[config.mk]
export PLATFORM = ihp-sg13g2
export DESIGN_NAME = dmni_brlite_svc_buffer
export DESIGN_NICKNAME = d
export VERILOG_FILES = /design/src/rtl/dmni_brlite_svc_buffer_pkg.sv /design/src/rtl/dmni_fifo.sv /design/src/rtl/dmni_brlite_svc_buffer.sv
export SDC_FILE = /design/constraint.sdc
export NUM_CORES = 1
export LEC_CHECK = 0
export CORE_ASPECT_RATIO = 1.2
export CORE_UTILIZATION = 54
export CTS_CLUSTER_SIZE = 7
export DETAILED_ROUTE_END_ITERATION = 10
export DONT_BUFFER_PORTS = 1
export PLACE_DENSITY_LB_ADDON = 0.12
export SLEW_MARGIN = 10
export SYNTH_ARGS = -nofsm -noshare
export SYNTH_HDL_FRONTEND = slang
export SYNTH_SLANG_ARGS = --single-unit
export TNS_END_PERCENT = 1
[constraint.sdc]
create_clock -name clk_i -period 1.4 [get_ports clk_i]
set_input_delay 0.28 -clock clk_i [delete_from_list [all_inputs] [get_ports clk_i]]
set_output_delay 0.28 -clock clk_i [all_outputs]
set_load 0.02 [all_outputs]
[src/rtl/dmni_brlite_svc_buffer_pkg.sv]
// Shared types for the DMNI BrLite service receive path: packet layout,
// MMR addresses and the default service buffer depth.
package dmni_brlite_svc_buffer_pkg;

    localparam int BRLITE_SVC_BUFFER_SIZE = 8;

    typedef struct packed {
        logic [31:0] payload;
        logic [15:0] seq_source;
        logic [15:0] producer;
        logic [7:0]  ksvc;
    } brlite_svc_t;

    typedef enum logic [7:0] {
        DMNI_BR_SVC_POP      = 8'h40,
        DMNI_BR_SVC_KSVC     = 8'h44,
        DMNI_BR_SVC_PRODUCER = 8'h48,
        DMNI_BR_SVC_PAYLOAD  = 8'h4C
    } dmni_mmr_t;

endpackage

[src/rtl/dmni_fifo.sv]
// Generic first-word-fall-through FIFO: the head entry is always visible on
// rdata, and push/pop requests that would overflow/underflow are ignored.
module dmni_fifo #(
    parameter  int WIDTH = 72,
    parameter  int DEPTH = 8,
    localparam int PW    = $clog2(DEPTH),
    localparam int CW    = PW + 1
) (
    input  logic             clk,
    input  logic             rst,
    input  logic             push,
    input  logic             pop,
    input  logic [WIDTH-1:0] wdata,
    output logic [WIDTH-1:0] rdata,
    output logic [CW-1:0]    count,
    output logic             empty,
    output logic             full
);

    logic [WIDTH-1:0] mem [DEPTH];
    logic [PW-1:0]    wptr;
    logic [PW-1:0]    rptr;
    logic             push_en;
    logic             pop_en;

    assign push_en = push && !full;
    assign pop_en  = pop && !empty;
    assign empty   = (count == '0);
    assign full    = (count == CW'(DEPTH));
    assign rdata   = mem[rptr];

    // Pointers are exactly log2(DEPTH) wide, so wrap needs no explicit modulo.
    always_ff @(posedge clk or posedge rst) begin
        if (rst) begin
            wptr  <= '0;
            rptr  <= '0;
            count <= '0;
        end else begin
            if (push_en) wptr <= wptr + 1'b1;
            if (pop_en)  rptr <= rptr + 1'b1;
            case ({push_en, pop_en})
                2'b10:   count <= count + 1'b1;
                2'b01:   count <= count - 1'b1;
                default: count <= count;
            endcase
        end
    end

    always_ff @(posedge clk) begin
        if (push_en) mem[wptr] <= wdata;
    end

endmodule

[src/rtl/dmni_brlite_svc_buffer.sv]
// BrLite service receive buffer: router handshake into a FWFT FIFO, head
// fields exposed for MMR reads, level interrupt while entries are pending.
module dmni_brlite_svc_buffer
    import dmni_brlite_svc_buffer_pkg::*;
#(
    parameter  int SVC_BUFFER_SIZE = BRLITE_SVC_BUFFER_SIZE,
    localparam int CW              = $clog2(SVC_BUFFER_SIZE) + 1
) (
    input  logic          clk_i,
    input  logic          rst_i,
    input  logic          rx_i,
    output logic          rx_ack_o,
    input  logic [71:0]   rx_data_i,
    input  logic          pop_i,
    output logic [7:0]    head_ksvc_o,
    output logic [15:0]   head_producer_o,
    output logic [31:0]   head_payload_o,
    output logic [15:0]   head_seq_source_o,
    output logic [CW-1:0] count_o,
    output logic          empty_o,
    output logic          full_o,
    output logic          irq_o
);

    logic        push_fire;
    logic        pop_fire;
    logic [71:0] rdata;
    logic [CW-1:0] count_next;
    brlite_svc_t head;

    // Ack depends only on registered state (and reset), never on rx_i.
    assign rx_ack_o  = !full_o && !rst_i;
    assign push_fire = rx_i && rx_ack_o;
    assign pop_fire  = pop_i && !empty_o;

    dmni_fifo #(
        .WIDTH (72),
        .DEPTH (SVC_BUFFER_SIZE)
    ) fifo (
        .clk   (clk_i),
        .rst   (rst_i),
        .push  (push_fire),
        .pop   (pop_fire),
        .wdata (rx_data_i),
        .rdata (rdata),
        .count (count_o),
        .empty (empty_o),
        .full  (full_o)
    );

    assign head              = empty_o ? '0 : brlite_svc_t'(rdata);
    assign head_ksvc_o       = head.ksvc;
    assign head_producer_o   = head.producer;
    assign head_payload_o    = head.payload;
    assign head_seq_source_o = head.seq_source;

    // Track the occupancy the FIFO will hold after this edge so irq changes
    // on the same edge as the count instead of lagging a cycle.
    assign count_next = count_o + CW'(push_fire) - CW'(pop_fire);

    always_ff @(posedge clk_i or posedge rst_i) begin
        if (rst_i) irq_o <= 1'b0;
        else       irq_o <= (count_next != '0);
    end

endmodule

==> impl_metrics.tcl, run 1 <==
set metrics [dict create \
    outcome "complete, but fails checks" \
    violations "max-fanout violations, negative setup slack" \
    ys_seq_area_share_pct 57.3 \
    setup_viol_count_final 116 \
    rsz0062_at_grt "yes" \
    power-per-cell-area_nw_per_um2 1240 \
    r2r-end "fifo.mem[5][40]$_DFFE_PP_" \
    proportion_of_total_power_due_to_net_switching_pct 22.0 \
    post_synth_instance_area_um2 50200 \
    multi_input_comb_area_um2 17300 \
    yosysTopAreaCellShare_pct 57.3 \
    endpoint "head_payload_o[18]" \
    tap-cell-count 0 \
    clock_sink_count 587 \
    synthDistinctLibCells 36 \
    synthDominantAreaCellType "dfrbpq_1" \
    timing.critical_path.arrival_ps 1360 \
    p_seq_share_pct 49.1 \
    totalWireLength_um 81800 \
    cts_buffer_depth 3 \
    max_clock_freq_mhz 608 \
    regToRegSetupSlack_ps -60 \
    worst_slew_pin_slew_ps 391 \
    tritoncts "built" \
    post-layout-total-power_w 0.0751 \
    finish.cell_count_without_fillers 2458 \
    timing.final.crit_period_ps 1640 \
    floorplan.die.height_um 369 \
    cp-startpoint "fifo.rptr[0]$_DFFE_PP0P_" \
    area_after_detailed_placement_um2 54400 \
    tritoncts.num_buffers 101 \
    setup.worst_path.start_class "flop" \
    gr-total-overflow 0 \
    sequential_cell_area_um2 28800 \
    fp.coreArea_um2 91400 \
    pin_count 156 \
    num_vias 14564 \
    timing.final.hold_violations 0 \
    setup.worst_path.class "reg2out" \
    first_global_vias 16802 \
    final-max-slew-violation-count 0 \
    dieWidth_um 313 \
    initial_antenna_violation_count 0 \
    route.detailed.wl_per_inst_um 33.3 \
    detail_route.iter0.violations 432 \
    initial_cell_density_of_the_core_pct 54.9 \
    detailedPlace.worstSlack_ps -245 \
    netlist_top_cells_area "dfrbpq_1 (57%), mux2_1 (21%), mux4_1 (11%), buf_16 (3.3%), buf_8 (2.2%)" \
    clock_transition_at_path_regs_ps 20 \
    worst_path_fanout_max 4 \
    cts_h_tree_depth 4 \
    final.setup.worst_slack_ps -245 \
    worst_clock_skew_ps 6.81 \
    worst_setup_path_end_kind "primary output" \
    dp.cells 2335 \
    drive_above_1_share_pct 16.4 \
    vdd.ir_drop.worst_mv 20.8 \
    drv_fanout 1 \
    worst-endpoint-required_ps 1120 \
    ff2ff_path_depth 7 \
    syn-instance-count 1706 \
    die_area_um2 116000 \
    post_route_ant_nets 0 \
    synth_warnings 1 \
    combinationalPowerShare_pct 28.4 \
    largest_net_degree_at_the_start_of_global_routing 17 \
    nets 2523 \
    grt_pass1_wl_um 125000 \
    yosys_register_bits 587 \
    clock_power_share_pct 22.6 \
    hold_path_class "in2reg" \
    slew-limit-headroom_pct 84.4 \
    synth.avg_cell_area_um2 29.4 \
    timing.final.crit_share_pct 117 \
    track_usage_pct 9.19 \
    detail_route.first_pass.iterations 4 \
    total_drc_errors_in_the_routed_layout 0 \
    floorplan.rows 87 \
    gp_congestion 0.497 \
    layout.filler_cells 3797 \
    cell_internal_pwr_w 0.0586 \
    power.leakage_nw 2480 \
    vias_per_std_cell 5.93 \
    number_of_max_capacitance_violations_reported 0 \
    post_layout_inst_area_um2 60700 \
    clk_latency_worst_skew_pair_ps 330 \
    antenna-diode-count 0 \
    dpl.hpwl_um 60600 \
    power_switching_w 0.0166 \
    total_of_buffers_placed_on_input_and_output_ports 0 \
    clockRootBuffer "buf_16" \
    rr_startpoint "fifo.count[0]$_DFFE_PP0P_" \
    area_growth_syn_to_layout_pct 20.9 \
]
[power by group through the flow]
stage | clock network [W] | registers (W) | logic, W
global placement | 0 | 0.0367 | 0.0199
global route | 0.0177 | 0.0375 | 0.0229
CTS | 0.0171 | 0.0369 | 0.0214
finish | 0.0170 | 0.0368 | 0.0213
detailed placement | 0 | 0.0370 | 0.0201
floorplan | 0 | 0.0359 | 0.0161
[cells in the final DEF (no fill, tap or decap), types with 2 or more instances in the layout]
cell type	instances
nand2_1	4
a21oi_1	4
buf_2	39
mux2_1	577
tiehi	576
nor3_2	2
xnor2_1	6
buf_1	60
and2_1	2
dfrbpq_1	582
mux4_1	144
inv_2	70
buf_8	87
nor2_1	4
nor4_2	3
inv_1	8
buf_16	139
nand2b_1	2
nor3_1	2
nand4_1	4
dfrbpq_2	5
nor2_2	2
a22oi_1	73
nor2b_1	3
o21ai_1	2
buf_4	46
[synthesized netlist by cell type (all sizes together)]
cell type,number
and2,2
o21ai,2
a21o,1
nand4,4
a221oi,1
a22oi,73
nand3,1
nor3,4
tiehi,1
and4,1
mux4,144
nand2b,3
xnor2,6
inv,78
nor2,6
dfrbpq,587
nand2,5
nor4,3
or2,1
a21oi,5
mux2,578
or4,1
buf,195
nor2b,4
[metal layers]
metal | global-route usage (%) | wire (µm) | up-vias
Metal2 | 21.4 | 43000 | 6689
Metal4 | 0.00725 | 584 | 0
Metal1 | - | - | 7789
Metal5 | 0 | 0 | -
Metal3 | 15.8 | 38200 | 86
[final cells by class]
class	count	share of cell area, %
Multi-Input combinational cell	845	28.6
Timing Repair Buffer	258	7.73
Sequential cell	587	47.4
Clock buffer	113	8.45
Inverter	78	0.918
Tie cell	576	6.89
Clock inverter	1	0.00897
[metrics by stage]
stage,setup TNS (ps),util (%),hold WS (ps)
3_5_place_dp,-20970,59.6,297
4_1_cts,-22460,66.1,4.74
2_1_floorplan,0,-,280
3_3_place_gp,-15780,59.6,293
6_report,-13920,66.4,67.7
5_1_grt,-30950,66.4,1.81
[logic make-up after synthesis]
group	count (synthesis)	synth area share [%]
xor+xnor	6	0.174
other cells	1	0.0145
compound gates	82	1.77
buf+inv	273	8.09
flops	587	57.3
simple gates	35	0.774
mux	722	31.8
[sequential cells by signal, summed over array words and instances (netlist names)]
name,count
fifo.mem,576
fifo.count,4
irq_o,1
fifo.wptr,3
fifo.rptr,3
[timing repair]
item	4_1_cts	5_1_grt
setup buffers	5	4
endpoints found under the setup margin	215	211
pin swaps	63	23
gates resized for setup	152	23
hold buffers	0	0
[critical path, stage by stage, from the launching register on]
cell and delay (ps):
dfrbpq_2 260, buf_8 120, buf_2 100, mux4_1 230, a22oi_1 160, buf_2 130
inv_2 50
[how the worst min path moves through the flow]
stage,from,end,slack [ps],cells after the start
finish,pop_i,fifo.rptr[0]$_DFFE_PP0P_,70,2
global route,rx_data_i[10],fifo.mem[3][10]$_DFFE_PP_,2,1
CTS,rx_data_i[5],fifo.mem[2][5]$_DFFE_PP_,5,1
detailed placement,fifo.wptr[0]$_DFFE_PP0P_,fifo.wptr[0]$_DFFE_PP0P_,300,1
global placement,fifo.rptr[2]$_DFFE_PP0P_,fifo.rptr[2]$_DFFE_PP0P_,290,1
floorplan,fifo.rptr[2]$_DFFE_PP0P_,fifo.rptr[2]$_DFFE_PP0P_,280,1
Note: power is estimated with default switching activity, not from simulation.
==> run 2: changes to the inputs <==
--- a/config.mk
+++ b/config.mk
@@ -5,6 +5,9 @@
 export SDC_FILE = /design/constraint.sdc
 export NUM_CORES = 1
 export LEC_CHECK = 0
+export CAP_MARGIN = 15
+export CELL_PAD_IN_SITES_DETAIL_PLACEMENT = 1
+export CELL_PAD_IN_SITES_GLOBAL_PLACEMENT = 1
 export CORE_ASPECT_RATIO = 1.2
 export CORE_UTILIZATION = 54
 export CTS_CLUSTER_SIZE = 7
==> run 2 against run 1 <==
  * The run still ends with max-fanout violations, negative setup slack unresolved
  * Cell count is 0.77% lower
  * Hold slack better by 5.8 ps
  * Non-clock buffer count is 19 lower
  * Setup slack worse by 74 ps
  * Highest routed layer is now Metal5
  * Global-route usage is 0.73 points higher
  * Clock power hardly changed
  * Clock skew is 1.2 ps lower
  * Via count is 1.8% higher
  * Critical endpoint is now head_producer_o[1]
  * First-iteration DRC count is 7.4% higher
  * Die area stayed put
  * Count of clock-buffer cells in the layout stayed put
==> impl_metrics.tcl, run 2 (same netlist as run 1, synthesis figures left out) <==
set metrics [dict create \
    outcome "complete, but fails checks" \
    violations "max-fanout violations, negative setup slack" \
    clock_sink_count 587 \
    cts_h_tree_depth 4 \
    drv_fanout 1 \
    gr-total-overflow 0 \
    largest_register_ffs 576 \
    tritoncts "built" \
    num_vias 14820 \
    power-per-cell-area_nw_per_um2 1250 \
    track_usage_pct 9.92 \
    nets 2504 \
    tritoncts.num_buffers 101 \
    setup.worst_path.class "reg2out" \
    final.setup.worst_slack_ps -319 \
    initial_antenna_violation_count 0 \
    dieWidth_um 313 \
    dpl.hpwl_um 64100 \
    pin_count 156 \
    detail_route.iter0.violations 464 \
    detail_route.first_pass.iterations 4 \
    worst_path_fanout_max 8 \
    floorplan.die.height_um 369 \
    drive_above_1_share_pct 16.6 \
    final_hold_slack_ps 73.6 \
    timing.critical_path.arrival_ps 1440 \
    timing.final.crit_period_ps 1720 \
    area_after_detailed_placement_um2 54100 \
    fp.coreArea_um2 91400 \
    worst_slew_pin_slew_ps 308 \
    area_growth_syn_to_layout_pct 20.5 \
    gp_congestion 0.501 \
    detailedPlace.worstSlack_ps -143 \
    first_global_vias 17233 \
    setup_viol_count_final 108 \
    clk_latency_worst_skew_pair_ps 340 \
    initial_cell_density_of_the_core_pct 54.9 \
    die_area_um2 116000 \
    grt_pass1_wl_um 134000 \
    worst_setup_path_end_kind "primary output" \
    final-max-slew-violation-count 0 \
    route.detailed.wl_per_inst_um 36.6 \
    max_clock_freq_mhz 582 \
    layout_commonest_cell "dfrbpq_1" \
    largest_net_degree_at_the_start_of_global_routing 17 \
    worst_clock_skew_ps 5.56 \
    cts_buffer_depth 3 \
    clock_transition_at_path_regs_ps 20 \
    timing.final.hold_violations 0 \
    setup.worst_path.start_class "flop" \
    antenna-diode-count 0 \
    cts-hold-fix-buffers 0 \
    post_layout_inst_area_um2 60500 \
    worst-endpoint-required_ps 1120 \
    timing.final.crit_share_pct 123 \
    tap-cell-count 0 \
    rsz0062_at_grt "yes" \
    clockRootBuffer "buf_16" \
    slew-limit-headroom_pct 87.7 \
    total_of_buffers_placed_on_input_and_output_ports 0 \
    hold_path_class "in2reg" \
    utilization_pct 66.2 \
    largest-register "fifo.mem" \
    vias_per_std_cell 6.08 \
    post_route_ant_nets 0 \
    final_cell_mix "dfrbpq_1 (583), mux2_1 (577), tiehi (576)" \
    totalWireLength_um 89300 \
    post-layout-total-power_w 0.0753 \
    total_drc_errors_in_the_routed_layout 0 \
    vdd.ir_drop.worst_mv 19.6 \
    power.leakage_nw 2280 \
    reg_top3 "fifo.mem: 576 flops, fifo.count: 4 flops" \
    number_of_max_capacitance_violations_reported 0 \
    floorplan.rows 87 \
]
[run 2: cell count changes in the layout (fill, tap and decap cells not counted), sizes merged]
cell,change
buf,-19
[run 2: report_power, final]
group	total, W	internal, W	switching, W
Sequential	0.0369	0.0340	0.00293
Combinational	0.0213	0.0126	0.00874
Clock	0.0171	0.0117	0.00540
[run 2: area by class of cell]
cell class	count	area, µm²
clock buffer	113	5130
clock inverter	1	5.44
fill	4566	30900
inverter	78	561
multi-input combinational	845	17300
sequential	587	28800
tie	576	4180
timing repair buffer	239	4480
[run 2: stage by stage]
step,TNS [ps],instances
final,-18980,2439
after global routing,-40500,2439
after CTS,-23600,2431
after detailed placement,-10570,2312
after global placement,-2480,2312
after floorplan,0,2281
[run 2: per-layer routing]
metal   wire (µm)  part of all wire (%)  vias to the layer above  GRT usage [%]
Metal5          3                0.0034                        -              0
Metal4        320                  0.36                        2              0
Metal3      40300                    45                       59           16.4
Metal2      48700                    54                     7006           23.9
Metal1          -                     -                     7753              -
[run 2: critical path, stage by stage, from the launching register on]
cell and delay (ps):
dfrbpq_2 180, nor3_2 120, nand2_2 120, inv_4 50
buf_8 70, nor2b_2 70, buf_8 120, buf_2 140
a22oi_1 140, inv_2 90
[run 2: path summary, 6_finish.rpt]
kind / start / to / slack, ps / cells past startpoint
hold reg to reg: fifo.rptr[2]$_DFFE_PP0P_ / fifo.rptr[2]$_DFFE_PP0P_ / 310 / 1
max in group asynchronous: rst_i / fifo.wptr[0]$_DFFE_PP0P_ / 940 / 2
min in group asynchronous: rst_i / irq_o$_DFF_PP0_ / 150 / 1
setup / recovery: fifo.count[2]$_DFFE_PP0P_ / head_producer_o[1] / -320 / 9
hold / removal: rx_data_i[7] / fifo.mem[1][7]$_DFFE_PP_ / 70 / 1
setup reg to reg: fifo.count[1]$_DFFE_PP0P_ / fifo.mem[4][3]$_DFFE_PP_ / -70 / 8
[run 2: what timing repair did]
action                     4_1_cts  5_1_grt
pin swaps                        8       12
setup endpoints to repair      126      441
setup buffers                    5        8
resized for setup               94       92
==> run 3: changes to the inputs <==
--- a/config.mk
+++ b/config.mk
@@ -10,6 +10,7 @@
 export CELL_PAD_IN_SITES_GLOBAL_PLACEMENT = 1
 export CORE_ASPECT_RATIO = 1.2
 export CORE_UTILIZATION = 54
+export CTS_CLUSTER_DIAMETER = 120
 export CTS_CLUSTER_SIZE = 7
 export DETAILED_ROUTE_END_ITERATION = 10
 export DONT_BUFFER_PORTS = 1
==> constraint.sdc (replaced) <==
create_clock -name clk_i -period 2.19 [get_ports clk_i]
set_input_delay 0.438 -clock clk_i [delete_from_list [all_inputs] [get_ports clk_i]]
set_output_delay 0.438 -clock clk_i [all_outputs]
set_load 0.02 [all_outputs]
==> run 3 against run 2 <==
  * Global-route usage up 0.063 points
  * Sequential share of layout area increased by 1.9 points
  * Cell area shrank 3.9%
  * The flow finishes with violations (max-fanout violations)
==> impl_metrics.tcl, run 3 (same netlist as run 1, synthesis figures left out) <==
set metrics [dict create \
    vdd.ir_drop.worst_mv 14.9 \
    timing.final.crit_share_pct 92.7 \
    nets 2484 \
    sequential_cell_area_um2 28800 \
    largest-register "fifo.mem" \
    final-max-slew-violation-count 0 \
    num_vias 14772 \
    routedLengthmetal2_um 47600 \
    total_drc_errors_in_the_routed_layout 0 \
    grt_pass1_wl_um 135000 \
    detailroute.wirelength.metal3_um 40900 \
    cts-hold-fix-buffers 0 \
    crit_top_cell "inv_1" \
    totalWireLength_um 88900 \
    largest_net_degree_at_the_start_of_global_routing 17 \
    detailedPlace.worstSlack_ps 259 \
    antenna-diode-count 0 \
    worst_setup_path_end_kind "primary output" \
    worst-endpoint-required_ps 1750 \
    setup-tns-final_ps 0 \
    violations "max-fanout violations" \
    crit_path_top_delay_cell "dfrbpq_1" \
    detail_route.iter0.violations 549 \
    final.setup.worst_slack_ps 160 \
    clk_latency_worst_skew_pair_ps 330 \
    fp.coreArea_um2 91400 \
    utilization_pct 63.6 \
    clockRootBuffer "buf_16" \
    pin_count 156 \
    worst_clock_skew_ps 7.56 \
    area_growth_syn_to_layout_pct 15.9 \
    setup.worst_path.start_class "flop" \
    dpl.hpwl_um 65300 \
    die_area_um2 116000 \
    setup.worst_path.class "reg2out" \
    max_clock_freq_mhz 493 \
    clock_sink_count 587 \
    layout_commonest_cell "dfrbpq_1" \
    tritoncts.num_buffers 101 \
    floorplan.rows 87 \
    initial_antenna_violation_count 0 \
    drive_above_1_share_pct 9.34 \
    cts_h_tree_depth 4 \
    timing.critical_path.arrival_ps 1590 \
    combinationalPowerShare_pct 26.3 \
    floorplan.die.height_um 369 \
    number_of_max_capacitance_violations_reported 0 \
    worst_path_fanout_max 8 \
    track_usage_pct 9.98 \
    cts_buffer_depth 3 \
    drv_fanout 1 \
    largest_register_ffs 576 \
    multi_input_comb_area_um2 17300 \
    outcome "complete, but fails checks" \
    route.metal4.wl_um 454 \
    timing.final.crit_period_ps 2030 \
    cell_internal_pwr_w 0.0363 \
    rsz0062_at_grt "no" \
    tap-cell-count 0 \
    tritoncts "built" \
    power_switching_w 0.0106 \
    route.detailed.wl_per_inst_um 36.8 \
    gp_congestion 0.495 \
    detail_route.first_pass.iterations 4 \
    hold_path_class "in2reg" \
    worst_slew_pin_slew_ps 354 \
    reg_top3 "fifo.mem: 576 flops, fifo.count: 4 flops" \
    initial_cell_density_of_the_core_pct 54.9 \
    final_cell_mix "dfrbpq_1 (584), mux2_1 (577), tiehi (576)" \
    clock_transition_at_path_regs_ps 20 \
    dieWidth_um 313 \
    crit_chain "inv_1 -> nand2_2 -> inv_4 -> nor2_2 -> buf_4 -> buf_2 -> buf_1 -> a22oi_1 -> inv_1" \
    p_seq_share_pct 50.4 \
    vias_per_std_cell 6.11 \
    post_route_ant_nets 0 \
    layout.filler_cells 4701 \
    slew-limit-headroom_pct 85.9 \
    crit_path_max_incr_delay_ps 240 \
    power-per-cell-area_nw_per_um2 807 \
    first_global_vias 17141 \
    setup_viol_count_final 0 \
    gr-total-overflow 0 \
    clock_power_share_pct 23.2 \
    power.leakage_nw 2350 \
    timing.final.hold_violations 0 \
    total_of_buffers_placed_on_input_and_output_ports 0 \
    proportion_of_total_power_due_to_net_switching_pct 22.6 \
]
## run 3: cell types whose count changed in the layout (fill, tap and decap cells not counted), sizes merged
cell,change
buf,-20
## run 3: cell type report
class	instances	area share, %
clock buffer	113	8.82
inverter	78	0.740
multi-input combinational	845	29.8
clock inverter	1	0.00937
tie	576	7.19
timing repair buffer	219	3.91
sequential	587	49.5
## run 3: worst paths after layout
| path | endpoint | slack, ps | depth (start not counted) | startpoint |
|---|---|---|---|---|
| min reg2reg | fifo.wptr[0]$_DFFE_PP0P_ | 310 | 1 | fifo.wptr[0]$_DFFE_PP0P_ |
| min | fifo.mem[0][27]$_DFFE_PP_ | 230 | 1 | rx_data_i[27] |
| max | head_producer_o[13] | 160 | 9 | fifo.count[3]$_DFFE_PP0P_ |
| min in group asynchronous | fifo.count[0]$_DFFE_PP0P_ | 310 | 1 | rst_i |
| max in group asynchronous | fifo.wptr[2]$_DFFE_PP0P_ | 1560 | 2 | rst_i |
| max reg2reg | fifo.mem[1][36]$_DFFE_PP_ | 510 | 8 | fifo.count[0]$_DFFE_PP0P_ |
## run 3: what timing repair did
action                     4_1_cts  5_1_grt
gates resized for setup         10       12
cloned                           0        0
hold endpoints to repair         0        0
setup buffers                    0        7
setup endpoints to repair       54       58
pin swaps                        0        1
## run 3: critical path, delay by kind of cell, from the launching register on
family | cells | cell delay, ps
buffers and inverters | 6 | 710
AO/OA/AOI/OAI | 1 | 80
flip-flops | 1 | 240
AND/OR/NAND/NOR | 2 | 240
## run 3: stage by stage
step	total power, W	instances	hold WS [ps]	instance area (µm²)
6_report	0.0469	2419	234	58100
5_1_grt	0.0488	2419	167	58100
4_1_cts	0.0471	2412	175	58000
3_5_place_dp	0.0361	2298	299	52900
3_3_place_gp	0.0356	2298	292	52900
2_1_floorplan	0.0332	2281	280	54300
## run 3: metal layers
layer | share of wire, % | up-vias | global-route usage [%]
Metal4 | 0.51 | 0 | 0
Metal3 | 46 | 61 | 16.7
Metal2 | 54 | 7009 | 23.8
Metal1 | - | 7702 | -
Metal5 | 0 | - | 0
## run 3: power groups by stage
stage | Combinational, W | Clock [W] | Sequential [W]
CTS | 0.0124 | 0.0110 | 0.0237
finish | 0.0123 | 0.0109 | 0.0237
floorplan | 0.0103 | 0 | 0.0229
global placement | 0.0121 | 0 | 0.0235
global route | 0.0133 | 0.0114 | 0.0241
detailed placement | 0.0123 | 0 | 0.0238
